### config.mk
export PLATFORM = asap7
export DESIGN_NAME = mc_control_flat
export DESIGN_NICKNAME = d
export VERILOG_FILES = /design/src/rtl/mc_control_if.sv /design/src/rtl/mc_control.sv /design/src/flat_wrapper.sv
export SDC_FILE = /design/constraint.sdc
export NUM_CORES = 1
export LEC_CHECK = 0
export BUFFER_PORTS_ARGS = -buffer_cell BUFx3_ASAP7_75t_R
export CAP_MARGIN = 20
export CORE_UTILIZATION = 45
export CORNER = BC
export CTS_BUF_LIST = BUFx2_ASAP7_75t_R
export DETAILED_ROUTE_END_ITERATION = 10
export GPL_ROUTABILITY_DRIVEN = 0
export PLACE_DENSITY = 0.72
export SYNTH_ARGS = -nofsm -noshare
export SYNTH_HDL_FRONTEND = slang
export SYNTH_SLANG_ARGS = --single-unit
### constraint.sdc
# times in ps, capacitances in fF
create_clock -name clk -period 222 [get_ports clk]
set_input_delay 33.3 -clock clk [delete_from_list [all_inputs] [get_ports clk]]
set_output_delay 33.3 -clock clk [all_outputs]
set_load 0.5 [all_outputs]
### src/rtl/mc_control_if.sv
// Control bundle between the multicycle main FSM and the datapath: IR fields
// and ALU flags in, datapath enables and selects out.
interface mc_control_if;
   logic [5:0] op;
   logic [5:0] funct;
   logic       zero;
   logic       more;
   logic       pcwrite;
   logic [1:0] pcsrc;
   logic       iord;
   logic       memwrite;
   logic       irwrite;
   logic       regwrite;
   logic       regdst;
   logic       memtoreg;
   logic       alusrca;
   logic [1:0] alusrcb;
   logic       extop;
   logic [1:0] aluop;
   logic       illegal;
   logic [3:0] state;

   modport master (
      input  op, funct, zero, more,
      output pcwrite, pcsrc, iord, memwrite, irwrite, regwrite, regdst,
             memtoreg, alusrca, alusrcb, extop, aluop, illegal, state
   );

   modport slave (
      output op, funct, zero, more,
      input  pcwrite, pcsrc, iord, memwrite, irwrite, regwrite, regdst,
             memtoreg, alusrca, alusrcb, extop, aluop, illegal, state
   );
endinterface

### src/rtl/mc_control.sv
// Multicycle main control FSM: sequences fetch/decode/execute/memory/writeback
// and drives ALU op and operand selects; beq/bgtz resolve from the ALU flags.
module mc_control #(
   parameter bit HALT_ON_ILLEGAL = 1'b0
) (
   input  logic         clk,
   input  logic         rst,
   mc_control_if.master bus
);

   localparam logic [5:0] OP_RTYPE = 6'h00;
   localparam logic [5:0] OP_ADDIU = 6'h09;
   localparam logic [5:0] OP_ORI   = 6'h0D;
   localparam logic [5:0] OP_LW    = 6'h23;
   localparam logic [5:0] OP_SW    = 6'h2B;
   localparam logic [5:0] OP_BEQ   = 6'h04;
   localparam logic [5:0] OP_BGTZ  = 6'h07;
   localparam logic [5:0] OP_J     = 6'h02;

   localparam logic [5:0] FN_ADDU  = 6'h21;
   localparam logic [5:0] FN_SUBU  = 6'h23;
   localparam logic [5:0] FN_OR    = 6'h25;
   localparam logic [5:0] FN_SLT   = 6'h2A;

   localparam logic [1:0] ALU_ADD  = 2'b00;
   localparam logic [1:0] ALU_SUB  = 2'b01;
   localparam logic [1:0] ALU_OR   = 2'b10;
   localparam logic [1:0] ALU_SLT  = 2'b11;

   typedef enum logic [3:0] {
      S_INIT = 4'd0,
      S_IF   = 4'd1,
      S_ID   = 4'd2,
      S_EXR  = 4'd3,
      S_EXI  = 4'd4,
      S_WBA  = 4'd5,
      S_MADR = 4'd6,
      S_MRD  = 4'd7,
      S_MWR  = 4'd8,
      S_WBM  = 4'd9,
      S_BR   = 4'd10,
      S_JMP  = 4'd11,
      S_HALT = 4'd12
   } state_t;

   state_t     r_state;
   state_t     w_next;

   logic       r_pcwrite, r_iord, r_memwrite, r_irwrite, r_regwrite;
   logic       r_regdst, r_memtoreg, r_alusrca, r_extop;
   logic [1:0] r_pcsrc, r_alusrcb, r_aluop;

   logic       w_pcwrite, w_iord, w_memwrite, w_irwrite, w_regwrite;
   logic       w_regdst, w_memtoreg, w_alusrca, w_extop;
   logic [1:0] w_pcsrc, w_alusrcb, w_aluop;

   logic       w_rtype, w_addiu, w_ori, w_lw, w_sw, w_beq, w_bgtz, w_j;
   logic       w_r_legal, w_legal, w_br_take;
   logic [1:0] w_r_aluop;

   // Instruction decode straight off the (stable) IR fields
   assign w_rtype = (bus.op == OP_RTYPE);
   assign w_addiu = (bus.op == OP_ADDIU);
   assign w_ori   = (bus.op == OP_ORI);
   assign w_lw    = (bus.op == OP_LW);
   assign w_sw    = (bus.op == OP_SW);
   assign w_beq   = (bus.op == OP_BEQ);
   assign w_bgtz  = (bus.op == OP_BGTZ);
   assign w_j     = (bus.op == OP_J);

   always_comb begin
      w_r_aluop = ALU_ADD;
      w_r_legal = 1'b1;
      case (bus.funct)
         FN_ADDU: w_r_aluop = ALU_ADD;
         FN_SUBU: w_r_aluop = ALU_SUB;
         FN_OR:   w_r_aluop = ALU_OR;
         FN_SLT:  w_r_aluop = ALU_SLT;
         default: w_r_legal = 1'b0;
      endcase
   end

   assign w_legal = (w_rtype & w_r_legal) | w_addiu | w_ori | w_lw | w_sw |
                    w_beq | w_bgtz | w_j;

   // Next state and the control word that goes with it
   always_comb begin
      w_next     = S_IF;
      w_pcwrite  = 1'b0;
      w_pcsrc    = 2'b00;
      w_iord     = 1'b0;
      w_memwrite = 1'b0;
      w_irwrite  = 1'b0;
      w_regwrite = 1'b0;
      w_regdst   = 1'b0;
      w_memtoreg = 1'b0;
      w_alusrca  = 1'b0;
      w_alusrcb  = 2'b00;
      w_extop    = 1'b0;
      w_aluop    = ALU_ADD;

      case (r_state)
         S_IF: w_next = S_ID;
         S_ID: begin
            if (!w_legal)             w_next = HALT_ON_ILLEGAL ? S_HALT : S_IF;
            else if (w_rtype)         w_next = S_EXR;
            else if (w_addiu | w_ori) w_next = S_EXI;
            else if (w_lw | w_sw)     w_next = S_MADR;
            else if (w_beq | w_bgtz)  w_next = S_BR;
            else                      w_next = S_JMP;
         end
         S_EXR, S_EXI: w_next = S_WBA;
         S_MADR:       w_next = w_lw ? S_MRD : S_MWR;
         S_MRD:        w_next = S_WBM;
         S_HALT:       w_next = S_HALT;
         default:      w_next = S_IF;
      endcase

      case (w_next)
         S_IF: begin
            w_irwrite = 1'b1;
            w_alusrcb = 2'b01;
            w_pcwrite = 1'b1;
         end
         S_ID:  w_alusrcb = 2'b11;
         S_EXR: begin
            w_alusrca = 1'b1;
            w_aluop   = w_r_aluop;
         end
         S_EXI: begin
            w_alusrca = 1'b1;
            w_alusrcb = 2'b10;
            w_extop   = w_addiu;
            w_aluop   = w_ori ? ALU_OR : ALU_ADD;
         end
         S_WBA: begin
            w_regwrite = 1'b1;
            w_regdst   = w_rtype;
         end
         S_MADR: begin
            w_alusrca = 1'b1;
            w_alusrcb = 2'b10;
            w_extop   = 1'b1;
         end
         S_MRD: w_iord = 1'b1;
         S_MWR: begin
            w_iord     = 1'b1;
            w_memwrite = 1'b1;
         end
         S_WBM: begin
            w_regwrite = 1'b1;
            w_memtoreg = 1'b1;
         end
         S_BR: begin
            w_alusrca = 1'b1;
            w_aluop   = ALU_SUB;
            w_pcsrc   = 2'b01;
         end
         S_JMP: begin
            w_pcsrc   = 2'b10;
            w_pcwrite = 1'b1;
         end
         default: ;
      endcase
   end

   always_ff @(posedge clk or posedge rst) begin
      if (rst) begin
         r_state    <= S_INIT;
         r_pcwrite  <= 1'b0;
         r_pcsrc    <= 2'b00;
         r_iord     <= 1'b0;
         r_memwrite <= 1'b0;
         r_irwrite  <= 1'b0;
         r_regwrite <= 1'b0;
         r_regdst   <= 1'b0;
         r_memtoreg <= 1'b0;
         r_alusrca  <= 1'b0;
         r_alusrcb  <= 2'b00;
         r_extop    <= 1'b0;
         r_aluop    <= ALU_ADD;
      end else begin
         r_state    <= w_next;
         r_pcwrite  <= w_pcwrite;
         r_pcsrc    <= w_pcsrc;
         r_iord     <= w_iord;
         r_memwrite <= w_memwrite;
         r_irwrite  <= w_irwrite;
         r_regwrite <= w_regwrite;
         r_regdst   <= w_regdst;
         r_memtoreg <= w_memtoreg;
         r_alusrca  <= w_alusrca;
         r_alusrcb  <= w_alusrcb;
         r_extop    <= w_extop;
         r_aluop    <= w_aluop;
      end
   end

   // Branch outcome and illegal flag need the flags/IR of the current cycle
   assign w_br_take    = (r_state == S_BR) & (w_bgtz ? bus.more : bus.zero);
   assign bus.illegal  = (r_state == S_ID) & ~w_legal;

   assign bus.pcwrite  = r_pcwrite | w_br_take;
   assign bus.pcsrc    = r_pcsrc;
   assign bus.iord     = r_iord;
   assign bus.memwrite = r_memwrite;
   assign bus.irwrite  = r_irwrite;
   assign bus.regwrite = r_regwrite;
   assign bus.regdst   = r_regdst;
   assign bus.memtoreg = r_memtoreg;
   assign bus.alusrca  = r_alusrca;
   assign bus.alusrcb  = r_alusrcb;
   assign bus.extop    = r_extop;
   assign bus.aluop    = r_aluop;
   assign bus.state    = r_state;

endmodule
### src/flat_wrapper.sv
// flat-port wrapper written by rule: the top's interface ports become plain ports
module mc_control_flat 
#(
   parameter bit HALT_ON_ILLEGAL = 1'b0
)
  (clk, rst, bus_op, bus_funct, bus_zero, bus_more, bus_pcwrite, bus_pcsrc, bus_iord, bus_memwrite, bus_irwrite, bus_regwrite, bus_regdst, bus_memtoreg, bus_alusrca, bus_alusrcb, bus_extop, bus_aluop, bus_illegal, bus_state);
  mc_control_if bus_i ();
  input  logic clk;
  input  logic rst;
  input wire logic [$bits(bus_i.op)-1:0] bus_op;
  input wire logic [$bits(bus_i.funct)-1:0] bus_funct;
  input wire logic [$bits(bus_i.zero)-1:0] bus_zero;
  input wire logic [$bits(bus_i.more)-1:0] bus_more;
  output wire logic [$bits(bus_i.pcwrite)-1:0] bus_pcwrite;
  output wire logic [$bits(bus_i.pcsrc)-1:0] bus_pcsrc;
  output wire logic [$bits(bus_i.iord)-1:0] bus_iord;
  output wire logic [$bits(bus_i.memwrite)-1:0] bus_memwrite;
  output wire logic [$bits(bus_i.irwrite)-1:0] bus_irwrite;
  output wire logic [$bits(bus_i.regwrite)-1:0] bus_regwrite;
  output wire logic [$bits(bus_i.regdst)-1:0] bus_regdst;
  output wire logic [$bits(bus_i.memtoreg)-1:0] bus_memtoreg;
  output wire logic [$bits(bus_i.alusrca)-1:0] bus_alusrca;
  output wire logic [$bits(bus_i.alusrcb)-1:0] bus_alusrcb;
  output wire logic [$bits(bus_i.extop)-1:0] bus_extop;
  output wire logic [$bits(bus_i.aluop)-1:0] bus_aluop;
  output wire logic [$bits(bus_i.illegal)-1:0] bus_illegal;
  output wire logic [$bits(bus_i.state)-1:0] bus_state;
  assign bus_i.op = bus_op;
  assign bus_i.funct = bus_funct;
  assign bus_i.zero = bus_zero;
  assign bus_i.more = bus_more;
  assign bus_pcwrite = bus_i.pcwrite;
  assign bus_pcsrc = bus_i.pcsrc;
  assign bus_iord = bus_i.iord;
  assign bus_memwrite = bus_i.memwrite;
  assign bus_irwrite = bus_i.irwrite;
  assign bus_regwrite = bus_i.regwrite;
  assign bus_regdst = bus_i.regdst;
  assign bus_memtoreg = bus_i.memtoreg;
  assign bus_alusrca = bus_i.alusrca;
  assign bus_alusrcb = bus_i.alusrcb;
  assign bus_extop = bus_i.extop;
  assign bus_aluop = bus_i.aluop;
  assign bus_illegal = bus_i.illegal;
  assign bus_state = bus_i.state;
  mc_control #(.HALT_ON_ILLEGAL(HALT_ON_ILLEGAL)) u_core (.clk(clk), .rst(rst), .bus(bus_i));
endmodule
Word level (Yosys, flattened, before mapping)
Cells that the tools add are included.

cells by class
  shift-type cells = 0
  equality and inequality tests = 30
  $add $sub $neg = 0
  bitwise logic cells = 15
  multiplexer cells = 23
  reduce and logical (&&, ||, !) cells = 8
  multiply operators = 0
  magnitude comparators = 0
  div/mod/pow operators = 0

operator list
  cell                count
  $eq 6x6->1 const B  6
  $eq 4x3->1 const B  7
  $eq 4x4->1 const B  6
  $pmux 4 s6          1
  $mux 4              5
  $pmux 2 s3          3
  $eq 4x2->1 const B  4
  $eq 6x3->1 const B  2
  $eq 6x4->1 const B  2
  $mux 1              11
  $or 1x1->1          11
  $reduce_or 2->1     5
  $eq 4x1->1 const B  2
  $reduce_or 4->1     2
  $eq 6x2->1 const B  1
  $logic_not 6->1     1
  $pmux 2 s2          1
  $and 1x1->1         3
  $mux 2              1
  $pmux 1 s2          1
  $not 1->1           1

word-level totals
  memory bits (read-only) = 0
  memories kept = 0
  logic and storage cells = 89
  bits in latches = 0
  flip-flop bits (word level) = 19
  output and inout bits = 20
  bits in writable memories = 0

Longest topological paths before layout
Gate-level depths: netlist of run 1.

  word-level depth = 16
  mapped depth = 9

Worst setup path after synthesis of run 1
OpenSTA, ideal clock, no wires.

  path type = flip-flop to flip-flop
  start point = register u_core.r_state[1] (netlist: u_core.bus.state[1])
  end point = register u_core.r_aluop[1] (netlist: u_core.bus.aluop[1])
  slack = 2.0 ps
  clock period less this slack = 220.0 ps
  cell stages (with the launch flop) = 9
  arrival = 205.4 ps
  library setup time = 14.6 ps
  path buffers = 2
  path through = DFFASRHQNx1 > BUFx2 > OR4x1 > OR2x2 > OA211x2 > BUFx4f > INVx5 > AND5x1 > OA21x2

on the way
  cells in the longest elaborated chain, start to end = 5
  elaborated cells on any way between the ends = 13
  classes of those cells = eq/ne: 10; mux: 2; reduce/logical: 1

RTL lines
  what                                      RTL line           source
  start, declared                           mc_control.sv:46   state_t r_state;
  start signal, assigned                    mc_control.sv:183  r_state <= w_next;
  $eq 4x2->1 or $eq 4x3->1 (tied branches)  mc_control.sv:102  case (r_state)
  $reduce_or 2->1                           mc_control.sv:102
  $pmux 4 s6 *                              mc_control.sv:102
  named net u_core.w_next[0]                mc_control.sv:47   state_t w_next;
  $eq 4x4->1, or another cell as far along  mc_control.sv:119  case (w_next)
  $pmux 2 s3 *                              mc_control.sv:119
  named net u_core.w_aluop[1]               mc_control.sv:55   logic [1:0] w_pcsrc, w_alusrcb, w_aluop;
  end signal, assigned                      mc_control.sv:195  r_aluop <= w_aluop;
  end, declared                             mc_control.sv:51   logic [1:0] r_pcsrc, r_alusrcb, r_aluop;

The timed path passes the listed nets; every way through them passes the cells marked *.

Worst setup path in the final report of run 1
  start point = register u_core.r_state[3] (netlist: u_core.bus.state[3])
  end point = register u_core.r_aluop[1] (netlist: u_core.bus.aluop[1])

on the way
  cells in the longest elaborated chain, start to end = 5
  elaborated cells on any way between the ends = 13
  classes of those cells = eq/ne: 10; mux: 2; reduce/logical: 1

RTL lines
  what                                      RTL line
  $eq 4x2->1 or $eq 4x3->1 (tied branches)  mc_control.sv:102
  $reduce_or 2->1                           mc_control.sv:102
  $pmux 4 s6 *                              mc_control.sv:102
  $eq 4x4->1, or another cell as far along  mc_control.sv:119
  $pmux 2 s3 *                              mc_control.sv:119
  named net u_core.w_aluop[1]               mc_control.sv:55

Marked as above.

==> results of run 1 <==
[area by class of cell]
class	count	area, um^2	share of cell area, %
clock buffer	4	0.292	1.13
inverter	37	1.75	6.78
multi-input combinational	87	9.39	36.4
sequential	19	7.20	27.9
tap	48	1.40	5.43
tie	19	0.831	3.22
timing repair buffer	55	4.93	19.1
[cell families after synthesis]
family / Yosys count
other cells: 1
xor+xnor: 3
flops: 19
buf+inv: 45
simple gates: 59
compound gates: 25
[state kept, by name, summed over array words and instances, names as in the netlist]
| signal | count |
|---|---|
| u_core.bus.alusrca | 1 |
| u_core.bus.irwrite | 1 |
| u_core.bus.state | 4 |
| u_core.bus.regwrite | 1 |
| u_core.bus.iord | 1 |
| u_core.r_pcwrite | 1 |
| u_core.bus.pcsrc | 2 |
| u_core.bus.regdst | 1 |
| u_core.bus.extop | 1 |
| u_core.bus.memwrite | 1 |
| u_core.bus.alusrcb | 2 |
| u_core.bus.memtoreg | 1 |
| u_core.bus.aluop | 2 |
[per-stage QoR]
stage                     area [um^2]  setup slack (ps)  hold slack [ps]  std cells
after floorplan                  20.2              1.99             41.6        170
after global placement           25.4            -0.610             58.3        264
after detailed placement         25.4             -3.52             56.6        264
after CTS                        25.7              4.90             22.7        268
after global routing             25.8             0.608             23.9        269
final                            25.8              4.34             21.3        269
[per-layer routing]
layer / routed length (um) / track usage (%) / vias to the layer above / part of all wire (%)
M7: 0 / 0 / - / 0
M6: 0 / 0 / 0 / 0
M5: 19 / 2.82 / 0 / 5.5
M4: 32 / 1.87 / 20 / 9.3
M3: 180 / 12.6 / 73 / 52
M2: 111 / 11.5 / 769 / 32
M1: - / - / 617 / -
[worst reg2reg max path, delay by kind of cell (launching register included)]
kind | cells | stage delay (ps)
buffers and inverters | 1 | 20
AOI/OAI and AO/OA | 3 | 53
and+or+nand+nor | 3 | 80
DFF | 1 | 54
[placed cells by master, fill, tap and decap left out, drive strengths merged]
master	instances
INV	37
AO221	1
AND3	4
NOR2	6
DFFASRHQN	19
OR5	1
AO31	1
AND5	5
OR4	5
BUF	59
OA21	5
OR3	8
XOR2	2
AOI21	3
OR2	5
OAI21	1
AND4	7
AOI211	1
TIEHI	19
OA31	2
XNOR2	1
NOR3	1
AO21	6
NAND2	7
OA211	5
AND2	10
[power by group]
| part | internal [mW] | leakage [nW] | switching [mW] |
|---|---|---|---|
| registers | 0.148 | 2.02 | 0.0189 |
| logic | 0.217 | 12.6 | 0.183 |
| clock network | 0.0241 | 0.174 | 0.0356 |
[worst max path at each step]
stage | from | to | slack [ps]
global route | u_core.bus.state[1]$_DFF_PP0_ | u_core.bus.aluop[1]$_DFF_PP0_ | 0.6
global placement | bus_op[2] | u_core.bus.aluop[0]$_DFF_PP0_ | -0.6
CTS | u_core.bus.state[0]$_DFF_PP0_ | u_core.bus.aluop[1]$_DFF_PP0_ | 5
detailed placement | bus_op[5] | u_core.r_pcwrite$_DFF_PP0_ | -4
floorplan | u_core.bus.state[1]$_DFF_PP0_ | u_core.bus.aluop[1]$_DFF_PP0_ | 2
finish | u_core.bus.state[3]$_DFF_PP0_ | u_core.bus.aluop[1]$_DFF_PP0_ | 4
[repair_timing]
| action | in CTS | in global routing |
|---|---|---|
| setup buffers | 0 | 1 |
| setup endpoints to repair | 0 | 1 |
| resized for setup | 0 | 1 |
==> results.yml, run 1 <==
floorplan:
  fp.dieH_um: 8.56
  start_util_pct: 45.8
  dieArea_um2: 73.3
  row_count: 24
  dieWidth_um: 8.56
  core-area_um2: 42.3
  io_pins: 36
clock_tree:
  cts_root_buffer: "BUFx2"
  cts_buffers: 3
  cts_tree: "done"
  insertion_delay_ps: 32
  cts.sinks: 19
  cts.path.max_buffers: 2
  clk_pin_slew_worst_paths_ps: 21
  htreeDepth: 1
  hold_buffers: 0
cells_and_area:
  final_layout_size_suffix_gt1_share_pct: 44.8
  antenna_cells: 0
  fin_util_pct: 60.9
  finalNetCount: 238
  nFillCells: 223
  syn_to_final_growth_pct: 33.1
drt:
  drtIter0Drc: 42
  route.detailed.drc: 0
  drtPass1Iterations: 3
  ant_nets: 0
  vias: 1479
  drt-total-wl_um: 344
  viasPerCell: 5.50
  post_drt_wl_per_cell_um: 1.28
timing:
  fin_tns_setup_ps: 0
  final_hold_viol_count: 0
  rsz0062_at_grt: "false"
  drv_slew: 0
  fin_crit_ps: 218
  worstMarginPinSlew_ps: 108
  fin_crit_sh_pct: 98.0
  setup_violations: 0
  fmax_mhz: 4590
  clock_skew_ps: 2.31
  relSlewSlack_pct: 66.3
logic_synthesis:
  synth_area_per_cell_um2: 0.127
  yosys_register_bits: 19
  synth_top_area_share_pct: 37.2
  synth_top_cell_by_area: "DFFASRHQNx1"
  ys_types: 37
  syn_inst: 152
  synth_comb_area_leader: "simple AND/OR/NAND/NOR gates"
  seq_area_frac_synth_pct: 37.2
  yosys_warnings: 1
  ys_top_cells_by_count: "INVx1 (33), DFFASRHQNx1 (19), AND2x2 (9), AND4x1 (7), NAND2x1 (7)"
  synth_xor_area_share_pct: 2.56
  netlist_top_cells_area: "DFFASRHQNx1 (37%), INVx1 (7.4%), AND2x2 (4.1%)"
  synth_compound_area_share_pct: 16.0
  synth-async-reset-ratio_pct: 100
  yosysMostFrequentCell: "INVx1"
  synthAdderAreaFrac_pct: 0
  synth-simple-area-share_pct: 29.9
  synth_ff_type: "DFFASRHQNx1"
  synth_area_um2: 19.4
power_and_ir_drop:
  p_leak_nw: 14.8
  power_uw: 627
  powerDensity_nw_per_um2: 24300
  ir_worst_vdd_mv: 4.88
grt:
  grt_pass1_wl_um: 588
  grt_overflow_total: 0
  grt_pass1_vias: 1410
  grt_usage_pct: 5.94
  grt_max_degree: 20
run:
  cap_viol_max_count: 0
setup_path:
  arrival_ps: 240
  crit_path_max_incr_delay_ps: 54
  crit_buf_inv: 1
  crit_family: "simple AND/OR/NAND/NOR gates"
  cp.depth: 7
  slowest_stage: "DFFASRHQNx1"
  crit_path_end_kind: "flip-flop"
  reg2reg_from: "u_core.bus.state[3]$_DFF_PP0_"
  worst_ep_required_time_ps: 244
  critPathKind: "flip-flop to flip-flop"
  path_cells: "BUFx6f -> NAND2x1 -> OR3x4 -> AOI21x1 -> AO221x1 -> AND5x1 -> OA21x2"
  critPathMaxFanout: 7
  startpoint_type: "flip-flop"
  r2r_cells: 7
  rrSetupSlack_ps: 4
  r2r_end: "u_core.bus.aluop[1]$_DFF_PP0_"
status:
  status: "complete, no violations"
worst_hold_path:
  worstHoldPathType: "primary input to async pin"
placement:
  io_buffer_count: 35
  hpwl_um: 304
No activity file was read; power rests on OpenSTA's default activity.
==> run 2, diff against run 1 <==
--- a/config.mk
+++ b/config.mk
@@ -12,5 +12,4 @@
 export CTS_BUF_LIST = BUFx2_ASAP7_75t_R
 export DETAILED_ROUTE_END_ITERATION = 10
-export GPL_ROUTABILITY_DRIVEN = 0
 export PLACE_DENSITY = 0.72
 export SYNTH_ARGS = -nofsm -noshare
==> constraint.sdc (replaced) <==
# times in ps, capacitances in fF
create_clock -name clk -period 222 [get_ports clk]
set_input_delay 33.3 -clock clk [delete_from_list [all_inputs] [get_ports clk]]
set_output_delay 33.3 -clock clk [all_outputs]
set_load 2 [all_outputs]
==> run 2 against run 1 <==
  * Die area stayed put
  * Hold slack better by 0.060 ps
  * Sequential share of layout area hardly changed
  * Design area hardly changed
  * First-iteration DRC count is 74% lower
  * Utilization hardly changed
  * Setup slack worse by 0.16 ps
  * Critical path type unchanged
  * Critical endpoint unchanged
  * Largest cell class unchanged
  * Highest routed layer unchanged
==> results.yml, run 2 (synthesis gave the netlist of run 1 again) <==
status:
  status: "complete, no violations"
cells_and_area:
  final_layout_size_suffix_gt1_share_pct: 45.2
  final_common_cell: "BUFx3"
  finalNetCount: 238
  syn_to_final_growth_pct: 33.2
  final_cell_area_um2: 25.8
  largest_reg_flops: 4
  fin_util_pct: 61.0
  antenna_cells: 0
  final_cell_mix: "BUFx3 (53), INVx1 (32), DFFASRHQNx1 (19), TIEHIx1 (19), AND2x2 (9)"
grt:
  grt_pass1_wl_um: 591
  grt_pass1_vias: 1479
  grt_max_degree: 20
  grt_usage_pct: 6.06
  grt_overflow_total: 0
clock_tree:
  cts_root_buffer: "BUFx2"
  cts.path.max_buffers: 2
  htreeDepth: 1
  cts_buffers: 3
  clk_pin_slew_worst_paths_ps: 21
  cts.sinks: 19
  insertion_delay_ps: 32
  cts_tree: "done"
floorplan:
  row_count: 24
  io_pins: 36
  start_util_pct: 45.8
  dieArea_um2: 73.3
  dieWidth_um: 8.56
  core-area_um2: 42.3
  fp.dieH_um: 8.56
setup_path:
  critPathMaxFanout: 9
  arrival_ps: 238
  rrSetupSlack_ps: 4
  startpoint_type: "flip-flop"
  worst_ep_required_time_ps: 242
  r2r_end: "u_core.bus.aluop[1]$_DFF_PP0_"
  critPathLaunch: "u_core.bus.state[1]$_DFF_PP0_"
  r2r_cells: 7
  critPathKind: "flip-flop to flip-flop"
  reg2reg_from: "u_core.bus.state[1]$_DFF_PP0_"
  crit_path_end_kind: "flip-flop"
drt:
  viasPerCell: 5.51
  vias: 1482
  post_drt_wl_per_cell_um: 1.28
  drt-total-wl_um: 344
  drtPass1Iterations: 3
  route.detailed.drc: 0
  drtIter0Drc: 11
  ant_nets: 0
timing:
  fin_tns_setup_ps: 0
  fin_crit_ps: 218
  timing.final.ws_setup_ps: 4.18
  drv_slew: 0
  final_hold_viol_count: 0
  setup_violations: 0
  worstMarginPinSlew_ps: 110
  rsz0062_at_grt: "true"
  fmax_mhz: 4590
  relSlewSlack_pct: 65.5
  fin_crit_sh_pct: 98.1
  clock_skew_ps: 2.44
placement:
  hpwl_um: 308
  io_buffer_count: 35
  gp_congestion: 0.504
  placed_area_um2: 25.5
  post-place-ws_ps: -2.37
power_and_ir_drop:
  p_leak_nw: 14.8
  ir_worst_vdd_mv: 4.75
  powerDensity_nw_per_um2: 24900
worst_hold_path:
  worstHoldPathType: "primary input to async pin"
run:
  cap_viol_max_count: 0
run 2: changes by cell type in the layout (fill, tap and decap cells not counted):
cell / before / now
AO221x1: 1 / 0
AO221x2: 0 / 1
run 2: metrics by stage:
step / hold slack [ps] / total power [mW] / instances
CTS: 22.4 / 0.643 / 269
detailed placement: 57.3 / 0.585 / 265
global route: 24.4 / 0.665 / 269
finish: 21.4 / 0.643 / 269
floorplan: 41.6 / 0.490 / 170
global placement: 58.4 / 0.581 / 265
run 2: worst max-delay path by stage:
stage	slack, ps	cells after the start	to
floorplan	2	9	u_core.bus.aluop[1]$_DFF_PP0_
global route	-0.4	7	u_core.bus.aluop[1]$_DFF_PP0_
CTS	4	7	u_core.bus.aluop[1]$_DFF_PP0_
finish	4	7	u_core.bus.aluop[1]$_DFF_PP0_
global placement	-2	7	u_core.bus.aluop[0]$_DFF_PP0_
detailed placement	-2	8	u_core.r_pcwrite$_DFF_PP0_
run 2: report_power, final:
group	internal [mW]	leakage (nW)	switching, mW	total (mW)
Combinational	0.213	12.6	0.203	0.416
Clock	0.0241	0.174	0.0357	0.0598
Sequential	0.148	2.02	0.0185	0.167
Total	0.386	14.8	0.257	0.643
run 2: what timing repair did:
action | CTS | global route
setup endpoints to repair | 0 | 1
hold buffers | 0 | 0
setup buffers | 0 | 0
resized for setup | 0 | 2
endpoints found under the hold margin | 0 | 0
run 2: critical path: stages, from the launching register on:
cell and delay (ps):
DFFASRHQNx1 50, BUFx3 23, AND4x1 28, NOR2x1 8, OA211x2 38, INVx5 9, AND5x1 30, OA21x2 16
run 2: area by class of cell:
class,count,area (um^2)
Inverter,37,1.75
Multi-Input combinational cell,87,9.40
Clock buffer,4,0.292
Tap cell,48,1.40
Sequential cell,19,7.20
Timing Repair Buffer,55,4.93
Tie cell,19,0.831
Fill cell,240,16.5
run 2: layer usage:
layer / wire, um / up-vias / track usage (%)
M1: - / 618 / -
M4: 24 / 18 / 1.87
M2: 120 / 780 / 11.0
M3: 181 / 66 / 13.2
M6: 0 / 0 / 0
M5: 18 / 0 / 3.33
M7: 0 / - / 0
==> run 3, diff against run 2 <==
clock period = 200 ps   (was 222 ps; I/O delays follow)
==> run 3 against run 2 <==
  * Wire length rose by 19%
  * Setup slack got worse by 19 ps
  * Die area did not move
  * Critical path depth did not move
  * Final cell count rose by 10%
  * Non-clock buffer count rose by 28
  * Via count rose by 10%
  * The flow now finishes with violations (negative setup slack)
  * Sequential power rose by 10%
  * Utilization rose by 6.8 points
==> results.yml, run 3 (synthesis gave the netlist of run 1 again) <==
floorplan:
  row_count: 24
  io_pins: 36
  dieWidth_um: 8.56
  dieArea_um2: 73.3
  fp.dieH_um: 8.56
  core-area_um2: 42.3
  start_util_pct: 45.8
power_and_ir_drop:
  p_leak_nw: 17.7
  netSwitchingFraction_pct: 38.8
  combPwrFrac_pct: 68.9
  p_seq_share_pct: 22.8
  powerDensity_nw_per_um2: 28200
  p_sw_uw: 313
  power_uw: 807
  ir_worst_vdd_mv: 5.60
  pwr-share-clk_pct: 8.3
  p_int_uw: 494
timing:
  final_hold_viol_count: 0
  fin_crit_sh_pct: 107
  clock_skew_ps: 2.46
  setup_violations: 5
  fmax_mhz: 4670
  worstMarginPinSlew_ps: 110
  timing.final.ws_setup_ps: -14.3
  fin_crit_ps: 214
  relSlewSlack_pct: 65.7
  fin_tns_setup_ps: -52.1
  drv_slew: 0
  rsz0062_at_grt: "true"
setup_path:
  critPathLaunch: "u_core.bus.state[1]$_DFF_PP0_"
  arrival_ps: 235
  worst_ep_required_time_ps: 220
  r2r_end: "u_core.bus.aluop[1]$_DFF_PP0_"
  reg2reg_from: "u_core.bus.state[1]$_DFF_PP0_"
  cp-endpoint: "u_core.bus.aluop[1]$_DFF_PP0_"
  critPathKind: "flip-flop to flip-flop"
  critPathMaxFanout: 7
  crit_path_end_kind: "flip-flop"
  startpoint_type: "flip-flop"
  r2r_cells: 7
  rrSetupSlack_ps: -14
placement:
  gp_congestion: 0.486
  hpwl_um: 362
  dp.cells: 285
  io_buffer_count: 35
drt:
  drtIter0Drc: 22
  post_drt_wl_per_cell_um: 1.38
  viasPerCell: 5.49
  drtPass1Iterations: 2
  vias: 1630
  route.detailed.drc: 0
  ant_nets: 0
  drt-total-wl_um: 410
cells_and_area:
  final_common_cell: "BUFx3"
  final_cell_mix: "BUFx3 (78), INVx1 (32), DFFASRHQNx1 (19), TIEHIx1 (19), AND2x2 (9)"
  syn_to_final_growth_pct: 48.0
  final_layout_size_suffix_gt1_share_pct: 52.2
  fin_util_pct: 67.7
  finalNetCount: 266
  stdcell_count: 297
  antenna_cells: 0
  largest_reg_flops: 4
clock_tree:
  cts.path.max_buffers: 2
  cts_tree: "done"
  cts.sinks: 19
  htreeDepth: 1
  clk_pin_slew_worst_paths_ps: 22
  insertion_delay_ps: 32
  cts_buffers: 3
  cts_root_buffer: "BUFx2"
grt:
  grt_pass1_wl_um: 682
  grt_usage_pct: 6.98
  grt_pass1_vias: 1644
  grt_max_degree: 20
  grt_overflow_total: 0
status:
  status: "finished with violations"
  violations: "negative setup slack"
run:
  cap_viol_max_count: 0
worst_hold_path:
  worstHoldPathType: "primary input to async pin"
==> run 3: routing by layer <==
metal	share of wire, %	routed length, um	vias up	track usage (%)
M5	6.6	27	0	4.08
M2	30	124	869	11.8
M4	5.4	22	20	1.43
M7	0	0	-	0
M6	0	0	0	0
M3	57	235	68	16.3
M1	-	-	673	-
==> run 3: critical path, cell delays in order (launching register included) <==
cell	delay [ps]
DFFASRHQNx1	47
BUFx3	20
OR4x1	30
OR2x2	19
OA211x2	36
INVx5	9
AND5x2	23
OA21x2	16
==> run 3: stage by stage <==
stage          area, um^2  hold slack [ps]  setup WS (ps)
2_1_floorplan        20.6             38.1          -9.52
3_3_place_gp         27.6             56.5          -17.1
3_5_place_dp         27.6             57.5          -19.7
4_1_cts              28.4             19.3          -13.5
5_1_grt              28.7             19.9          -18.1
6_report             28.7             18.6          -14.3
==> run 3: power groups by stage <==
| stage | logic [mW] | clock network [mW] | registers, mW |
|---|---|---|---|
| 3_5_place_dp | 0.522 | 0 | 0.189 |
| 5_1_grt | 0.575 | 0.0722 | 0.185 |
| 6_report | 0.556 | 0.0672 | 0.184 |
| 2_1_floorplan | 0.378 | 0 | 0.182 |
| 4_1_cts | 0.553 | 0.0682 | 0.184 |
| 3_3_place_gp | 0.514 | 0 | 0.188 |
==> run 3: worst min path at each step <==
stage,startpoint,end,slack (ps)
2_1_floorplan,bus_op[0],u_core.bus.regdst$_DFF_PP0_,38
3_3_place_gp,rst,u_core.bus.memtoreg$_DFF_PP0_,56
3_5_place_dp,rst,u_core.bus.memtoreg$_DFF_PP0_,58
4_1_cts,rst,u_core.bus.memtoreg$_DFF_PP0_,19
5_1_grt,rst,u_core.bus.memtoreg$_DFF_PP0_,20
6_report,rst,u_core.bus.irwrite$_DFF_PP0_,19
==> run 3: area by class of cell <==
cell class,count,area (um^2)
Inverter,37,1.76
Tap cell,48,1.40
Sequential cell,19,7.20
Multi-Input combinational cell,87,9.64
Timing Repair Buffer,83,7.55
Fill cell,227,13.7
Clock buffer,4,0.292
Tie cell,19,0.831
==> run 3: timing repair <==
| action | CTS | global route |
|---|---|---|
| pin swaps | 2 | 2 |
| gates resized for setup | 2 | 0 |
| setup buffers | 5 | 3 |
| setup endpoints to repair | 8 | 8 |
| hold buffers | 0 | 0 |
| cloned | 0 | 0 |
